<file path="src/rtl/mem_bus_arbiter_pkg.sv">
// Shared cpu0 definitions: operand width codes, default memory limit, arbiter states.
// Latency: n/a (types and constants only).
// Backpressure: n/a.
package mem_bus_arbiter_pkg;

  // Operand width codes carried on size0/size1 and m_size.
  typedef enum logic [1:0] {
    BYTE  = 2'b00,
    INT16 = 2'b01,
    INT24 = 2'b10,
    INT32 = 2'b11
  } size_e;

  // First illegal byte address of the memory.
  localparam logic [31:0] MEM_LIMIT_DEF = 32'h0000_7000;

  typedef enum logic [1:0] {
    ST_IDLE = 2'd0,
    ST_BUSY = 2'd1,
    ST_RESP = 2'd2
  } arb_state_e;

  // A word access at addr is legal only if all four bytes lie below limit.
  function automatic logic addr_out_of_range(input logic [31:0] addr,
                                             input logic [31:0] limit);
    return addr > (limit - 32'd4);
  endfunction

endpackage

</file>
<file path="src/rtl/mem_bus_arbiter_if.sv">
// Bundle of master request/response signals and the memory port of the arbiter.
// Latency: n/a (wiring only).
// Backpressure: level req held by each master until its done pulse.
// Ports: req/rw/size/addr/wdata per master in, gnt/done/err per master out,
//        rdata out, m_en/m_rw/m_size/mar/mdr to memory, dbus from memory.
interface mem_bus_arbiter_if;

  logic        req0, req1;
  logic        rw0, rw1;
  logic [1:0]  size0, size1;
  logic [31:0] addr0, addr1;
  logic [31:0] wdata0, wdata1;
  logic        gnt0, gnt1;
  logic        done0, done1;
  logic        err0, err1;
  logic [31:0] rdata;
  logic        m_en, m_rw;
  logic [1:0]  m_size;
  logic [31:0] mar, mdr;
  logic [31:0] dbus;

  // Arbiter side.
  modport slave (
    input  req0, req1, rw0, rw1, size0, size1, addr0, addr1, wdata0, wdata1, dbus,
    output gnt0, gnt1, done0, done1, err0, err1, rdata, m_en, m_rw, m_size, mar, mdr
  );

  // Bus masters plus the memory that drives dbus.
  modport master (
    output req0, req1, rw0, rw1, size0, size1, addr0, addr1, wdata0, wdata1, dbus,
    input  gnt0, gnt1, done0, done1, err0, err1, rdata, m_en, m_rw, m_size, mar, mdr
  );

endinterface

</file>
<file path="src/rtl/rr_pick2.sv">
// Two-input round-robin select: lone request wins, a tie goes to the non-last master.
// Latency: combinational.
// Backpressure: none; caller decides when the pick is consumed.
// Ports: i_req0/i_req1 requests, i_last_grant previous owner, o_winner/o_valid result.
module rr_pick2 (
  input  logic i_req0,
  input  logic i_req1,
  input  logic i_last_grant,
  output logic o_winner,
  output logic o_valid
);

  assign o_valid  = i_req0 | i_req1;
  assign o_winner = (i_req0 & i_req1) ? ~i_last_grant : i_req1;

endmodule

</file>
<file path="src/rtl/mem_bus_arbiter.sv">
// Two-master (CPU/DMA) memory port arbiter with round-robin and address range check.
// Latency: done ACCESS_CYCLES+1 cycles after the request is sampled; one idle cycle between transfers.
// Backpressure: requests are only sampled in IDLE; masters hold req until their done pulse.
// Ports: clock, reset (sync, active low), bus (slave modport of mem_bus_arbiter_if).
module mem_bus_arbiter
  import mem_bus_arbiter_pkg::*;
#(
  parameter int unsigned ACCESS_CYCLES = 1,
  parameter logic [31:0] MEM_LIMIT     = MEM_LIMIT_DEF
) (
  input logic              clock,
  input logic              reset,
  mem_bus_arbiter_if.slave bus
);

  localparam logic [3:0] CNT_INIT = 4'(ACCESS_CYCLES - 1);

  arb_state_e  r_state;
  logic        r_last_grant;
  logic        r_owner;
  logic [3:0]  r_cnt;
  logic        r_gnt0, r_gnt1;
  logic        r_done0, r_done1;
  logic        r_err0, r_err1;
  logic [31:0] r_rdata;
  logic        r_m_en, r_m_rw;
  logic [1:0]  r_m_size;
  logic [31:0] r_mar, r_mdr;

  logic        w_winner, w_valid;
  logic        w_sel_rw;
  logic [1:0]  w_sel_size;
  logic [31:0] w_sel_addr, w_sel_wdata;
  logic        w_sel_oob;

  rr_pick2 u_pick (
    .i_req0       (bus.req0),
    .i_req1       (bus.req1),
    .i_last_grant (r_last_grant),
    .o_winner     (w_winner),
    .o_valid      (w_valid)
  );

  // Attributes of whichever master wins this cycle.
  assign w_sel_rw    = w_winner ? bus.rw1    : bus.rw0;
  assign w_sel_size  = w_winner ? bus.size1  : bus.size0;
  assign w_sel_addr  = w_winner ? bus.addr1  : bus.addr0;
  assign w_sel_wdata = w_winner ? bus.wdata1 : bus.wdata0;
  assign w_sel_oob   = addr_out_of_range(w_sel_addr, MEM_LIMIT);

  always_ff @(posedge clock) begin
    if (!reset) begin
      r_state      <= ST_IDLE;
      r_last_grant <= 1'b1;
      r_owner      <= 1'b0;
      r_cnt        <= 4'd0;
      r_gnt0       <= 1'b0;
      r_gnt1       <= 1'b0;
      r_done0      <= 1'b0;
      r_done1      <= 1'b0;
      r_err0       <= 1'b0;
      r_err1       <= 1'b0;
      r_rdata      <= 32'd0;
      r_m_en       <= 1'b0;
      r_m_rw       <= 1'b1;
      r_m_size     <= INT32;
      r_mar        <= 32'd0;
      r_mdr        <= 32'd0;
    end else begin
      // done/err are single-cycle pulses, raised only on entry to RESP.
      r_done0 <= 1'b0;
      r_done1 <= 1'b0;
      r_err0  <= 1'b0;
      r_err1  <= 1'b0;
      case (r_state)
        ST_IDLE: begin
          if (w_valid) begin
            r_m_rw       <= w_sel_rw;
            r_m_size     <= w_sel_size;
            r_mar        <= w_sel_addr;
            r_mdr        <= w_sel_wdata;
            r_gnt0       <= ~w_winner;
            r_gnt1       <= w_winner;
            r_last_grant <= w_winner;
            r_owner      <= w_winner;
            r_cnt        <= CNT_INIT;
            if (w_sel_oob) begin
              // Illegal address: skip the memory entirely and answer at once.
              r_m_en  <= 1'b0;
              r_rdata <= 32'd0;
              r_done0 <= ~w_winner;
              r_done1 <= w_winner;
              r_err0  <= ~w_winner;
              r_err1  <= w_winner;
              r_state <= ST_RESP;
            end else begin
              r_m_en  <= 1'b1;
              r_state <= ST_BUSY;
            end
          end
        end
        ST_BUSY: begin
          if (r_cnt != 4'd0) begin
            r_cnt <= r_cnt - 4'd1;
          end else begin
            if (r_m_rw) begin
              r_rdata <= bus.dbus;
            end
            r_m_en  <= 1'b0;
            r_done0 <= ~r_owner;
            r_done1 <= r_owner;
            r_state <= ST_RESP;
          end
        end
        ST_RESP: begin
          r_gnt0  <= 1'b0;
          r_gnt1  <= 1'b0;
          r_state <= ST_IDLE;
        end
        default: r_state <= ST_IDLE;
      endcase
    end
  end

  assign bus.gnt0   = r_gnt0;
  assign bus.gnt1   = r_gnt1;
  assign bus.done0  = r_done0;
  assign bus.done1  = r_done1;
  assign bus.err0   = r_err0;
  assign bus.err1   = r_err1;
  assign bus.rdata  = r_rdata;
  assign bus.m_en   = r_m_en;
  assign bus.m_rw   = r_m_rw;
  assign bus.m_size = r_m_size;
  assign bus.mar    = r_mar;
  assign bus.mdr    = r_mdr;

endmodule

</file>
<file path="src/flat_wrapper.sv">
// flat-port wrapper written by rule: the top's interface ports become plain ports
module mem_bus_arbiter_flat import mem_bus_arbiter_pkg::*;
#(
  parameter int unsigned ACCESS_CYCLES = 1,
  parameter logic [31:0] MEM_LIMIT     = MEM_LIMIT_DEF
)
  (clock, reset, bus_req0, bus_req1, bus_rw0, bus_rw1, bus_size0, bus_size1, bus_addr0, bus_addr1, bus_wdata0, bus_wdata1, bus_dbus, bus_gnt0, bus_gnt1, bus_done0, bus_done1, bus_err0, bus_err1, bus_rdata, bus_m_en, bus_m_rw, bus_m_size, bus_mar, bus_mdr);
  mem_bus_arbiter_if bus_i ();
  input logic clock;
  input logic reset;
  input wire logic [$bits(bus_i.req0)-1:0] bus_req0;
  input wire logic [$bits(bus_i.req1)-1:0] bus_req1;
  input wire logic [$bits(bus_i.rw0)-1:0] bus_rw0;
  input wire logic [$bits(bus_i.rw1)-1:0] bus_rw1;
  input wire logic [$bits(bus_i.size0)-1:0] bus_size0;
  input wire logic [$bits(bus_i.size1)-1:0] bus_size1;
  input wire logic [$bits(bus_i.addr0)-1:0] bus_addr0;
  input wire logic [$bits(bus_i.addr1)-1:0] bus_addr1;
  input wire logic [$bits(bus_i.wdata0)-1:0] bus_wdata0;
  input wire logic [$bits(bus_i.wdata1)-1:0] bus_wdata1;
  input wire logic [$bits(bus_i.dbus)-1:0] bus_dbus;
  output wire logic [$bits(bus_i.gnt0)-1:0] bus_gnt0;
  output wire logic [$bits(bus_i.gnt1)-1:0] bus_gnt1;
  output wire logic [$bits(bus_i.done0)-1:0] bus_done0;
  output wire logic [$bits(bus_i.done1)-1:0] bus_done1;
  output wire logic [$bits(bus_i.err0)-1:0] bus_err0;
  output wire logic [$bits(bus_i.err1)-1:0] bus_err1;
  output wire logic [$bits(bus_i.rdata)-1:0] bus_rdata;
  output wire logic [$bits(bus_i.m_en)-1:0] bus_m_en;
  output wire logic [$bits(bus_i.m_rw)-1:0] bus_m_rw;
  output wire logic [$bits(bus_i.m_size)-1:0] bus_m_size;
  output wire logic [$bits(bus_i.mar)-1:0] bus_mar;
  output wire logic [$bits(bus_i.mdr)-1:0] bus_mdr;
  assign bus_i.req0 = bus_req0;
  assign bus_i.req1 = bus_req1;
  assign bus_i.rw0 = bus_rw0;
  assign bus_i.rw1 = bus_rw1;
  assign bus_i.size0 = bus_size0;
  assign bus_i.size1 = bus_size1;
  assign bus_i.addr0 = bus_addr0;
  assign bus_i.addr1 = bus_addr1;
  assign bus_i.wdata0 = bus_wdata0;
  assign bus_i.wdata1 = bus_wdata1;
  assign bus_i.dbus = bus_dbus;
  assign bus_gnt0 = bus_i.gnt0;
  assign bus_gnt1 = bus_i.gnt1;
  assign bus_done0 = bus_i.done0;
  assign bus_done1 = bus_i.done1;
  assign bus_err0 = bus_i.err0;
  assign bus_err1 = bus_i.err1;
  assign bus_rdata = bus_i.rdata;
  assign bus_m_en = bus_i.m_en;
  assign bus_m_rw = bus_i.m_rw;
  assign bus_m_size = bus_i.m_size;
  assign bus_mar = bus_i.mar;
  assign bus_mdr = bus_i.mdr;
  mem_bus_arbiter #(.ACCESS_CYCLES(ACCESS_CYCLES), .MEM_LIMIT(MEM_LIMIT)) u_core (.clock(clock), .reset(reset), .bus(bus_i));
endmodule
</file>
<file path="config.mk">
export PLATFORM = ihp-sg13g2
export DESIGN_NAME = mem_bus_arbiter_flat
export DESIGN_NICKNAME = d
export VERILOG_FILES = /design/src/rtl/mem_bus_arbiter_pkg.sv /design/src/rtl/mem_bus_arbiter_if.sv /design/src/rtl/rr_pick2.sv /design/src/rtl/mem_bus_arbiter.sv /design/src/flat_wrapper.sv
export SDC_FILE = /design/constraint.sdc
export NUM_CORES = 1
export LEC_CHECK = 0
export ABC_AREA = 0
export BUFFER_PORTS_ARGS = -buffer_cell sg13g2_buf_2
export CAP_MARGIN = 20
export CELL_PAD_IN_SITES_DETAIL_PLACEMENT = 2
export CELL_PAD_IN_SITES_GLOBAL_PLACEMENT = 2
export CORE_UTILIZATION = 33
export DETAILED_ROUTE_END_ITERATION = 7
export PLACE_DENSITY = 0.9
export SYNTH_ARGS = -nofsm -noshare
export SYNTH_HDL_FRONTEND = slang
export SYNTH_SLANG_ARGS = --single-unit
</file>
<file path="constraint.sdc">
create_clock -name clock -period 2.81 [get_ports clock]
set_input_delay 0.562 -clock clock [delete_from_list [all_inputs] [get_ports clock]]
set_output_delay 0.562 -clock clock [all_outputs]
set_load 0.01 [all_outputs]
</file>
Yosys cells after proc, flatten, opt, wreduce, memory -nomap -nowiden
Cells that the tools add are included.
Word-level totals
  register bits: 114
  input bits: 170
  output and inout bits: 106
  logic and storage cells: 74
Cells by class
  add/subtract/negate cells: 1
  $lt $le $gt $ge: 1
  eq/ne operators: 7
  muxes and demuxes: 33
  bitwise operators: 5
  reduce and logical (&&, ||, !) cells: 11
Operators by type and width (number)
  $mux W32: 6
  $pmux W32 S2: 1
  $gt A32 B15 Y1 const B: 1
  $mux W1: 13
  $pmux W1 S2: 5
  $mux W2: 4
  $mux W4: 2
  $pmux W4 S2: 1
  $reduce_and A2 Y1: 4
  $ne A2 B1 Y1 const B: 3
  $reduce_and A3 Y1: 2
  $reduce_and A5 Y1: 1
  $ne A2 B2 Y1 const B: 2
  $pmux W2 S2: 1
  $reduce_bool A2 Y1: 2
  $reduce_bool A4 Y1: 1
  $sub A4 B1 Y4 const B: 1
  $not A1 Y1: 3
  $eq A2 B1 Y1 const B: 1
  $eq A2 B2 Y1 const B: 1
  $logic_not A2 Y1: 1
  $and A1 B1 Y1: 1
  $or A1 B1 Y1: 1

Logic depth before layout (Yosys ltp)
Gate-level depths: netlist (run 1).
  word-level depth: 7
  mapped depth: 9
  mapped depth without buffers: 6

Hierarchy
From an unflattened synthesis (run 1), not the netlist that was laid out.
Unflattened totals
  cells, all modules: 696
  area total of the unflattened synthesis: 11505.0 um^2
Modules (own cells, without submodules)
  mem_bus_arbiter: times used 1, cells each 693, area each 11481.4 um^2, sequential area each 5584.7 um^2
  rr_pick2: times used 1, cells each 3, area each 23.6 um^2, sequential area each 0.0 um^2

Worst setup path before layout (run 1)
OpenSTA, ideal clock, no wires.
  path type: input to register
  from: in bus_addr1[3]
  to: reg u_core.r_rdata[10], in the netlist u_core.bus.rdata[10]
  setup time: 119 ps
  arrival: 1441 ps
  required time: 2691 ps
  slack: 1250 ps
  cell stages on the path: 8
  buffers on the path: 2
  cell sequence: nand4_1 -> nor3_2 -> nand4_1 -> and2_1 -> a221oi_1 -> buf_8 -> buf_16 -> nor2_2
Between the ends
  word-level cells in the longest chain between the ends: 4
RTL lines
  start: declaration: RTL line flat_wrapper.sv:18  | input wire logic [$bits(bus_i.addr1)-1:0] bus_addr1;
  $mux W32: RTL line mem_bus_arbiter.sv:47  | assign w_sel_addr = w_winner ? bus.addr1 : bus.addr0;
  $gt A32 B15 Y1: RTL line mem_bus_arbiter_pkg.sv:26  | return addr > (limit - 32'd4);
  $ne A2 B1 Y1 (no line)
  $reduce_and A5 Y1 (no line)
  end signal: assignment: RTL line mem_bus_arbiter.sv:107  | r_rdata <= bus.dbus;
  end: declaration: RTL line mem_bus_arbiter.sv:25  | logic [31:0] r_rdata;
Every way passes these cells.
A chain may end at the register's enable or synchronous reset.

Final worst setup path (run 1)
  from: in bus_req0
  to: reg u_core.r_mdr[20], in the netlist u_core.bus.mdr[20]
Between the ends
  word-level cells in the longest chain between the ends: 3
  elaborated cells between the ends (all ways): 5
  classes of those cells: mux (2); bitwise (2); reduce/logical (1)
RTL lines
  start: declaration: RTL line flat_wrapper.sv:11  | input wire logic [$bits(bus_i.req0)-1:0] bus_req0;
  $and A1 B1 Y1: RTL line rr_pick2.sv:14  | assign o_winner = (i_req0 & i_req1) ? ~i_last_grant : i_req1;
  $mux W1: RTL line rr_pick2.sv:14
  $mux W32: RTL line mem_bus_arbiter.sv:48  | assign w_sel_wdata = w_winner ? bus.wdata1 : bus.wdata0;
  end signal: assignment: RTL line mem_bus_arbiter.sv:81  | r_mdr <= w_sel_wdata;
  end: declaration: RTL line mem_bus_arbiter.sv:28  | logic [31:0] r_mar, r_mdr;
Parallel ways exist; a longest one is shown, timed or not.

==> results_dict.tcl, run 1 <==
set metrics [dict create \
    cts_tree "built" \
    critical_path_required_ns 3.02 \
    nNetsFinal 1180 \
    postRouteAntennaNets 0 \
    grt_pass1_vias 5939 \
    synth_area_leader_cell "dfrbpq_1" \
    fin_area_mm2 0.0149 \
    cts_buffers 49 \
    drive_gt1_frac 0.359 \
    drt_drc_violations_left 0 \
    via_count 5378 \
    cts_resized 0 \
    cts_root_buffer "buf_8" \
    fill_cells 1994 \
    die_w_um 211 \
    powerDensity_mw_per_mm2 349 \
    maxSlewViolCount 0 \
    clock_sinks 114 \
    postCtsSetupBuffers 0 \
    cp_cell_sequence "buf_2, nor2_1, or3_1, buf_1, nor2_1, nand2_1, buf_1, o21ai_1" \
    h-tree-depth 5 \
    synth.area.top_cells "dfrbpq_1 (55%), a22oi_1 (7.3%), mux2_1 (5.4%), o21ai_1 (4.0%), nor2_1 (3.6%)" \
    tns_ns 0 \
    holdCritPathClass "reg -> reg" \
    wl_metal2_um 18400 \
    ys_ff_latch 114 \
    port-buffer-count 275 \
    routed_wirelength_um 31200 \
    clkTransAtPathRegs_ns 0.02 \
    overflow 0 \
    dr.pass1.iters 5 \
    drt_first_iter_violations 222 \
    yosysMostFrequentCell "dfrbpq_1" \
    power_leakage_nw 1050 \
    drv_fanout 1 \
    via_per_inst 5.26 \
    r2r_cells 6 \
    cp.arrival_ns 2.16 \
    die-height_um 211 \
    grt_max_degree 17 \
    route.metal3.wl_um 12600 \
    placed_area_mm2 0.0133 \
    fmax_mhz 514 \
    rsz0062_at_grt "false" \
    antenna_found_initial 0 \
    clock_path_buffers 3 \
    grt_usage 0.0926 \
    worst_setup_path_end_kind "register" \
    finalCritPeriodShare 0.692 \
    diodes 0 \
    slew_headroom 0.747 \
    ir_drop_mv 6.45 \
    ioPinCount 276 \
    maxCapViolations 0 \
    ys_seq_area_frac 0.549 \
    final_util 0.488 \
    syn-cell-area_mm2 0.0102 \
    gp_congestion 0.590 \
    ctsHoldBuffers 0 \
    synth_warnings 1 \
    cp_slowest_cell "nor2_1" \
    yosys.area.top_type_share 0.549 \
    synthTopCellsByCount "dfrbpq_1 (114), a22oi_1 (68), nor2_1 (50)" \
    dieArea_mm2 0.0443 \
    core_area_mm2 0.0305 \
    critPathMaxStageDelay_ns 0.38 \
    synth_flop_cell "dfrbpq_1" \
    critPathBufInv 3 \
    avgSynthCellArea_um2 18.1 \
    fin_worst_skew_ns 0.00472 \
    violations "fanout limit" \
    path_class "in -> reg" \
    routedWlPerCell_um 30.5 \
    grt_pass1_wl_um 46100 \
    period_needed_ns 1.94 \
    path_depth 8 \
    outcome "finished with violations" \
    clk_latency_ns 0.36 \
    setup_violations 0 \
    cp_top_family "simple AND/OR/NAND/NOR gates" \
    place_hpwl_um 25100 \
    metal4WireLength_um 181 \
    ys_types 33 \
    worst_pin_slew_ns 0.635 \
    cp-start-kind "input port" \
    start_util 0.334 \
    crit_path_max_fanout 8 \
    synthCells 563 \
    finalHoldViolCount 0 \
    tap_cells 0 \
    min_path_cells 2 \
    num_rows 46 \
    area_delta_synth_final_pct 46.3 \
]
[cell usage in the layout (no fill, tap or decap)]
master,n
buf_8,33
tiehi,114
a21o_1,3
nor4_1,10
or2_1,1
a22oi_1,68
nor2_1,50
nand4_1,8
inv_1,28
a21oi_1,32
nor2_2,31
and3_1,1
a221oi_1,1
buf_2,280
nor3_2,3
mux2_2,1
nand3_1,4
dfrbpq_1,114
nand2_2,2
buf_1,49
mux2_1,30
and4_1,1
o21ai_1,45
nor3_1,6
nor2b_2,1
and2_1,6
nand2_1,45
xnor2_1,2
buf_16,16
nand2b_1,34
or3_1,2
nor2b_1,1
[path summary, 6_finish.rpt]
| path | from | slack, ns | end |
|---|---|---|---|
| max | bus_req0 | 0.87 | u_core.bus.mdr[20] |
| min | u_core.r_cnt[3] | 0.28 | u_core.r_cnt[3] |
| max reg2reg | u_core.r_state[0] | 0.95 | u_core.bus.mdr[20] |
| min reg2reg | u_core.r_cnt[3] | 0.28 | u_core.r_cnt[3] |
[state kept, by name, indices dropped and copies added, names as in the netlist]
register,count
u_core.bus.err1,1
u_core.bus.mdr,32
u_core.bus.done0,1
u_core.bus.mar,32
u_core.bus.gnt1,1
u_core.r_cnt,4
u_core.bus.m_rw,1
u_core.r_owner,1
u_core.r_state,2
u_core.bus.m_en,1
u_core.bus.done1,1
u_core.r_last_grant,1
u_core.bus.m_size,2
u_core.bus.gnt0,1
u_core.bus.err0,1
u_core.bus.rdata,32
[per-layer routing]
layer	up-vias	part of all wire	GRT usage
Metal3	36	0.40	0.132
Metal4	0	0.0058	0
Metal5	-	0	0
Metal1	2855	-	-
Metal2	2487	0.59	0.251
[where the power goes]
part	switching (mW)	internal (mW)
clock network	0.674	1.70
registers	0.0316	2.31
logic	0.259	0.209
[metrics by stage]
step | hold slack, ns | std cells | worst slack, ns | power [mW]
6_report | 0.283 | 1022 | 0.866 | 5.19
5_1_grt | 0.308 | 1022 | 0.724 | 5.36
4_1_cts | 0.284 | 1022 | 0.880 | 5.21
3_5_place_dp | 0.276 | 959 | 0.552 | 2.82
3_3_place_gp | 0.270 | 959 | 0.618 | 2.81
2_1_floorplan | 0.256 | 676 | 1.25 | 2.60
[final cells by class]
type | instances | area (um2) | share of cell area
flip-flops and latches | 114 | 5580 | 0.375
clock buffers | 49 | 1500 | 0.101
tie cells | 114 | 827 | 0.0556
inverters | 14 | 76.2 | 0.00512
clock inverters | 14 | 76.2 | 0.00512
multi-input cells | 388 | 3920 | 0.263
repair buffers | 329 | 2900 | 0.195
[worst register-to-register path: stages (launching register included)]
cell and delay [ns]:
dfrbpq_1 0.23, or3_1 0.29, buf_1 0.17, nor2_1 0.38
nand2_1 0.24, buf_1 0.23, o21ai_1 0.17
[logic make-up (layout without fill, tap and decap cells)]
group	after synthesis	after routing	synth area share
and+or+nand+nor	206	206	0.180
AOI/OAI and AO/OA	149	149	0.146
DFF	114	114	0.549
buffers and inverters	60	406	0.0651
muxes	31	31	0.0555
xor gates and xnor gates	2	2	0.00286
other	1	114	0.000714
Note: power is estimated with default switching activity, not from simulation.
==> run 2, diff against run 1 <==
CORE_UTILIZATION = 31   (was 33)
PLACE_DENSITY = 0.85   (was 0.9)
clock period = 1.93 ns   (was 2.81 ns; I/O delays follow)
==> results_dict.tcl, run 2 (synthesis gave the netlist of run 1 again) <==
set metrics [dict create \
    cts_resized 0 \
    num_rows 47 \
    tns_ns 0 \
    die-height_um 216 \
    drt_drc_violations_left 0 \
    port-buffer-count 275 \
    worst_setup_path_end_kind "register" \
    grt_pass1_vias 6129 \
    grt_usage 0.0883 \
    postRouteAntennaNets 0 \
    final_cell_mix "buf_2 (279), dfrbpq_1 (114), tiehi (114)" \
    path_class "reg -> reg" \
    via_per_inst 5.27 \
    ir_drop_mv 10.2 \
    dpl.cell_count 968 \
    setup_violations 0 \
    routedWlPerCell_um 30.6 \
    fill_cells 2133 \
    crit_path_max_fanout 8 \
    area_delta_synth_final_pct 47.2 \
    period_needed_ns 1.50 \
    grt_pass1_wl_um 46500 \
    place_hpwl_um 25800 \
    r2r_cells 8 \
    postCtsSetupBuffers 0 \
    ioPinCount 276 \
    drv_fanout 1 \
    metal4WireLength_um 570 \
    tap_cells 0 \
    worst_pin_slew_ns 0.330 \
    fin_worst_skew_ns 0.00753 \
    holdCritPathClass "in -> reg" \
    clock_path_buffers 3 \
    routed_wirelength_um 31500 \
    cp-start-kind "register" \
    wl_metal2_um 17700 \
    drive_gt1_frac 0.357 \
    power_leakage_nw 1140 \
    ctsHoldBuffers 0 \
    maxSlewViolCount 0 \
    fmax_mhz 665 \
    finalNonFillerCells 1031 \
    min_path_cells 3 \
    outcome "finished with violations" \
    cts_tree "built" \
    diodes 0 \
    clock_sinks 114 \
    cts_root_buffer "buf_8" \
    total_power_mw 7.54 \
    rsz0062_at_grt "false" \
    powerDensity_mw_per_mm2 504 \
    clkTransAtPathRegs_ns 0.02 \
    h-tree-depth 5 \
    slew_headroom 0.868 \
    cp.arrival_ns 1.74 \
    route.metal3.wl_um 13300 \
    drt_first_iter_violations 250 \
    core_area_mm2 0.0321 \
    maxCapViolations 0 \
    via_count 5432 \
    nNetsFinal 1189 \
    finalCritPeriodShare 0.779 \
    dr.pass1.iters 4 \
    start_util 0.317 \
    critical_path_required_ns 2.16 \
    grt_max_degree 17 \
    violations "fanout limit" \
    dieArea_mm2 0.0467 \
    antenna_found_initial 0 \
    cts_buffers 49 \
    die_w_um 216 \
    finalHoldViolCount 0 \
    clk_latency_ns 0.36 \
    mostFrequentLayoutCell "buf_2" \
    overflow 0 \
    gp_congestion 0.580 \
]
[run 2: cell count changes in the layout (fill, tap and decap cells not counted), sizes merged]
cell / previous run / this run
buf: 378 / 387
[run 2: worst paths after layout]
kind	from	endpoint	slack, ns
setup / recovery	u_core.r_last_grant	u_core.bus.rdata[18]	0.43
hold / removal	bus_wdata0[20]	u_core.bus.mdr[20]	0.20
setup reg to reg	u_core.r_last_grant	u_core.bus.rdata[18]	0.43
hold reg to reg	u_core.bus.mdr[24]	u_core.bus.mdr[24]	0.29
[run 2: worst max-delay path, cell delays in order, from the launching register on]
cell	delay, ns
dfrbpq_1	0.19
nand2_2	0.05
nand2_1	0.15
nand4_1	0.20
and2_1	0.13
a221oi_1	0.19
buf_8	0.14
buf_1	0.23
nor2_2	0.08
[run 2: layer usage]
layer   vias to the layer above  part of all wire  global-route usage
Metal5                        -          0.000095                   0
Metal4                        2             0.018                   0
Metal3                       64              0.42               0.133
Metal2                     2490              0.56               0.232
Metal1                     2876                 -                   -
[run 2: where the power goes]
group | total (mW) | switching, mW | internal [mW]
logic | 0.681 | 0.371 | 0.310
registers | 3.42 | 0.0467 | 3.37
clock network | 3.45 | 0.972 | 2.47
[run 2: layout make-up]
type | instances | area [um2] | share of cell area
Clock buffer | 49 | 1500 | 0.100
Clock inverter | 14 | 76.2 | 0.00509
Inverter | 14 | 76.2 | 0.00509
Multi-Input combinational cell | 388 | 3920 | 0.262
Sequential cell | 114 | 5580 | 0.373
Tie cell | 114 | 827 | 0.0553
Timing Repair Buffer | 338 | 2980 | 0.199
[run 2: stage by stage]
step / cell area, um2 / util / setup slack (ns) / hold WS [ns]
after floorplan: 11000 / - / 0.546 / 0.256
after global placement: 13400 / 0.417 / 0.136 / 0.272
after detailed placement: 13400 / 0.417 / 0.0671 / 0.285
after CTS: 15000 / 0.467 / 0.400 / 0.179
after global routing: 15000 / 0.467 / 0.257 / 0.175
final: 15000 / 0.467 / 0.427 / 0.201
==> run 3, diff against run 2 <==
CORE_UTILIZATION = 28   (was 31)
PLACE_DENSITY = 0.81   (was 0.85)
clock period = 1.3 ns   (was 1.93 ns; I/O delays follow)
==> results_dict.tcl, run 3 (synthesis gave the netlist of run 1 again) <==
set metrics [dict create \
    h-tree-depth 5 \
    critPathMaxStageDelay_ns 0.23 \
    mostFrequentLayoutCell "buf_2" \
    setup_violations 0 \
    total_power_mw 11.4 \
    cts_root_buffer "buf_8" \
    ioPinCount 276 \
    via_count 5751 \
    clk_latency_ns 0.36 \
    finalCritPeriodShare 0.952 \
    tap_cells 0 \
    drt_first_iter_violations 289 \
    die-height_um 226 \
    dr.pass1.iters 4 \
    cp-start-kind "register" \
    cp_cell_sequence "nor3_2, and2_2, nor2b_2, and3_2, buf_2, buf_8, a22oi_1, nor2_2" \
    port-buffer-count 275 \
    fin_area_mm2 0.0162 \
    antenna_found_initial 0 \
    postRouteAntennaNets 0 \
    cts_buffers 49 \
    core_area_mm2 0.0359 \
    clock_path_buffers 3 \
    drv_fanout 1 \
    maxSlewViolCount 0 \
    area_delta_synth_final_pct 59.3 \
    ir_drop_mv 10.4 \
    final_cell_mix "buf_2 (298), tiehi (114), dfrbpq_1 (112)" \
    die_w_um 226 \
    path_class "reg -> reg" \
    crit_path_max_fanout 8 \
    fill_cells 2399 \
    slew_headroom 0.925 \
    cp_slowest_cell "and3_2" \
    worst_setup_path_end_kind "register" \
    overflow 0 \
    drt_drc_violations_left 0 \
    clock_sinks 114 \
    grt_pass1_wl_um 48400 \
    tns_ns 0 \
    violations "fanout limit" \
    dp_slack_ns -0.337 \
    worst_pin_slew_ns 0.187 \
    cts_tree "built" \
    num_rows 50 \
    placed_area_mm2 0.0145 \
    dieArea_mm2 0.0509 \
    grt_max_degree 17 \
    setup_slack_ns 0.0621 \
    outcome "finished with violations" \
    via_per_inst 5.11 \
    routed_wirelength_um 32700 \
    routedWlPerCell_um 29.1 \
    cp.arrival_ns 1.48 \
    maxCapViolations 0 \
    period_needed_ns 1.24 \
    diodes 0 \
    gp_congestion 0.553 \
    fin_worst_skew_ns 0.00502 \
    grt_usage 0.0840 \
    critical_path_required_ns 1.54 \
    powerDensity_mw_per_mm2 703 \
    fmax_mhz 808 \
    hold_slack_ns 0.0789 \
    holdCritPathClass "in -> reg" \
    drive_gt1_frac 0.378 \
    grt_pass1_vias 6451 \
    finalHoldViolCount 0 \
    power_leakage_nw 1320 \
    nNetsFinal 1284 \
    clkTransAtPathRegs_ns 0.02 \
    place_hpwl_um 27200 \
    start_util 0.283 \
    ctsHoldBuffers 0 \
]
## run 3: cell types whose count changed in the layout (fill, tap and decap cells not counted), moves of 2 or more
cell      change
and2_1        -3
and2_2        +3
buf_1        +46
buf_16        +2
buf_2        +19
buf_4         +7
buf_8        +21
dfrbpq_1      -2
dfrbpq_2      +2
nor4_1        -2
nor4_2        +2
## run 3: layout make-up
type / count / area, um2 / share of cell area
timing repair buffer: 433 / 4180 / 0.258
sequential: 114 / 5590 / 0.345
clock buffer: 49 / 1500 / 0.0929
multi-input combinational: 388 / 3950 / 0.244
tie: 114 / 827 / 0.0511
inverter: 14 / 76.2 / 0.00471
clock inverter: 14 / 76.2 / 0.00471
## run 3: critical path, delay by kind of cell (launching register included)
kind | cells | cell delay (ns)
flip-flops | 1 | 0.18
buffers and inverters | 2 | 0.20
AND/OR/NAND/NOR | 5 | 0.64
AO/OA/AOI/OAI | 1 | 0.08
## run 3: where the power goes
| part | switching (mW) | internal (mW) |
|---|---|---|
| Clock | 1.45 | 3.67 |
| Combinational | 0.589 | 0.609 |
| Sequential | 0.0676 | 5.00 |
| Total | 2.10 | 9.28 |
## run 3: per-layer routing
metal	GRT usage	share of wire	up-vias	wire [um]
Metal1	-	-	3072	-
Metal2	0.219	0.57	2635	18800
Metal4	0	0.0086	0	280
Metal3	0.127	0.42	44	13600
Metal5	0	0	-	0
## run 3: final timing paths
check / from / end / slack, ns / cells past startpoint
min reg2reg: u_core.bus.mdr[28] / u_core.bus.mdr[28] / 0.29 / 2
max reg2reg: u_core.r_cnt[1] / u_core.bus.rdata[21] / 0.06 / 8
max: u_core.r_cnt[1] / u_core.bus.rdata[21] / 0.06 / 8
min: bus_wdata0[11] / u_core.bus.mdr[11] / 0.08 / 3
## run 3: what timing repair did
item	CTS	global route
pin swaps	0	7
gates resized for setup	7	14
endpoints found under the hold margin	0	0
setup buffers	0	8
endpoints found under the setup margin	49	53
## run 3: stage by stage
step	utilization	std cells
after floorplan	-	676
after global placement	0.402	1053
after detailed placement	0.403	1055
after CTS	0.448	1118
after global routing	0.451	1126
final	0.451	1126
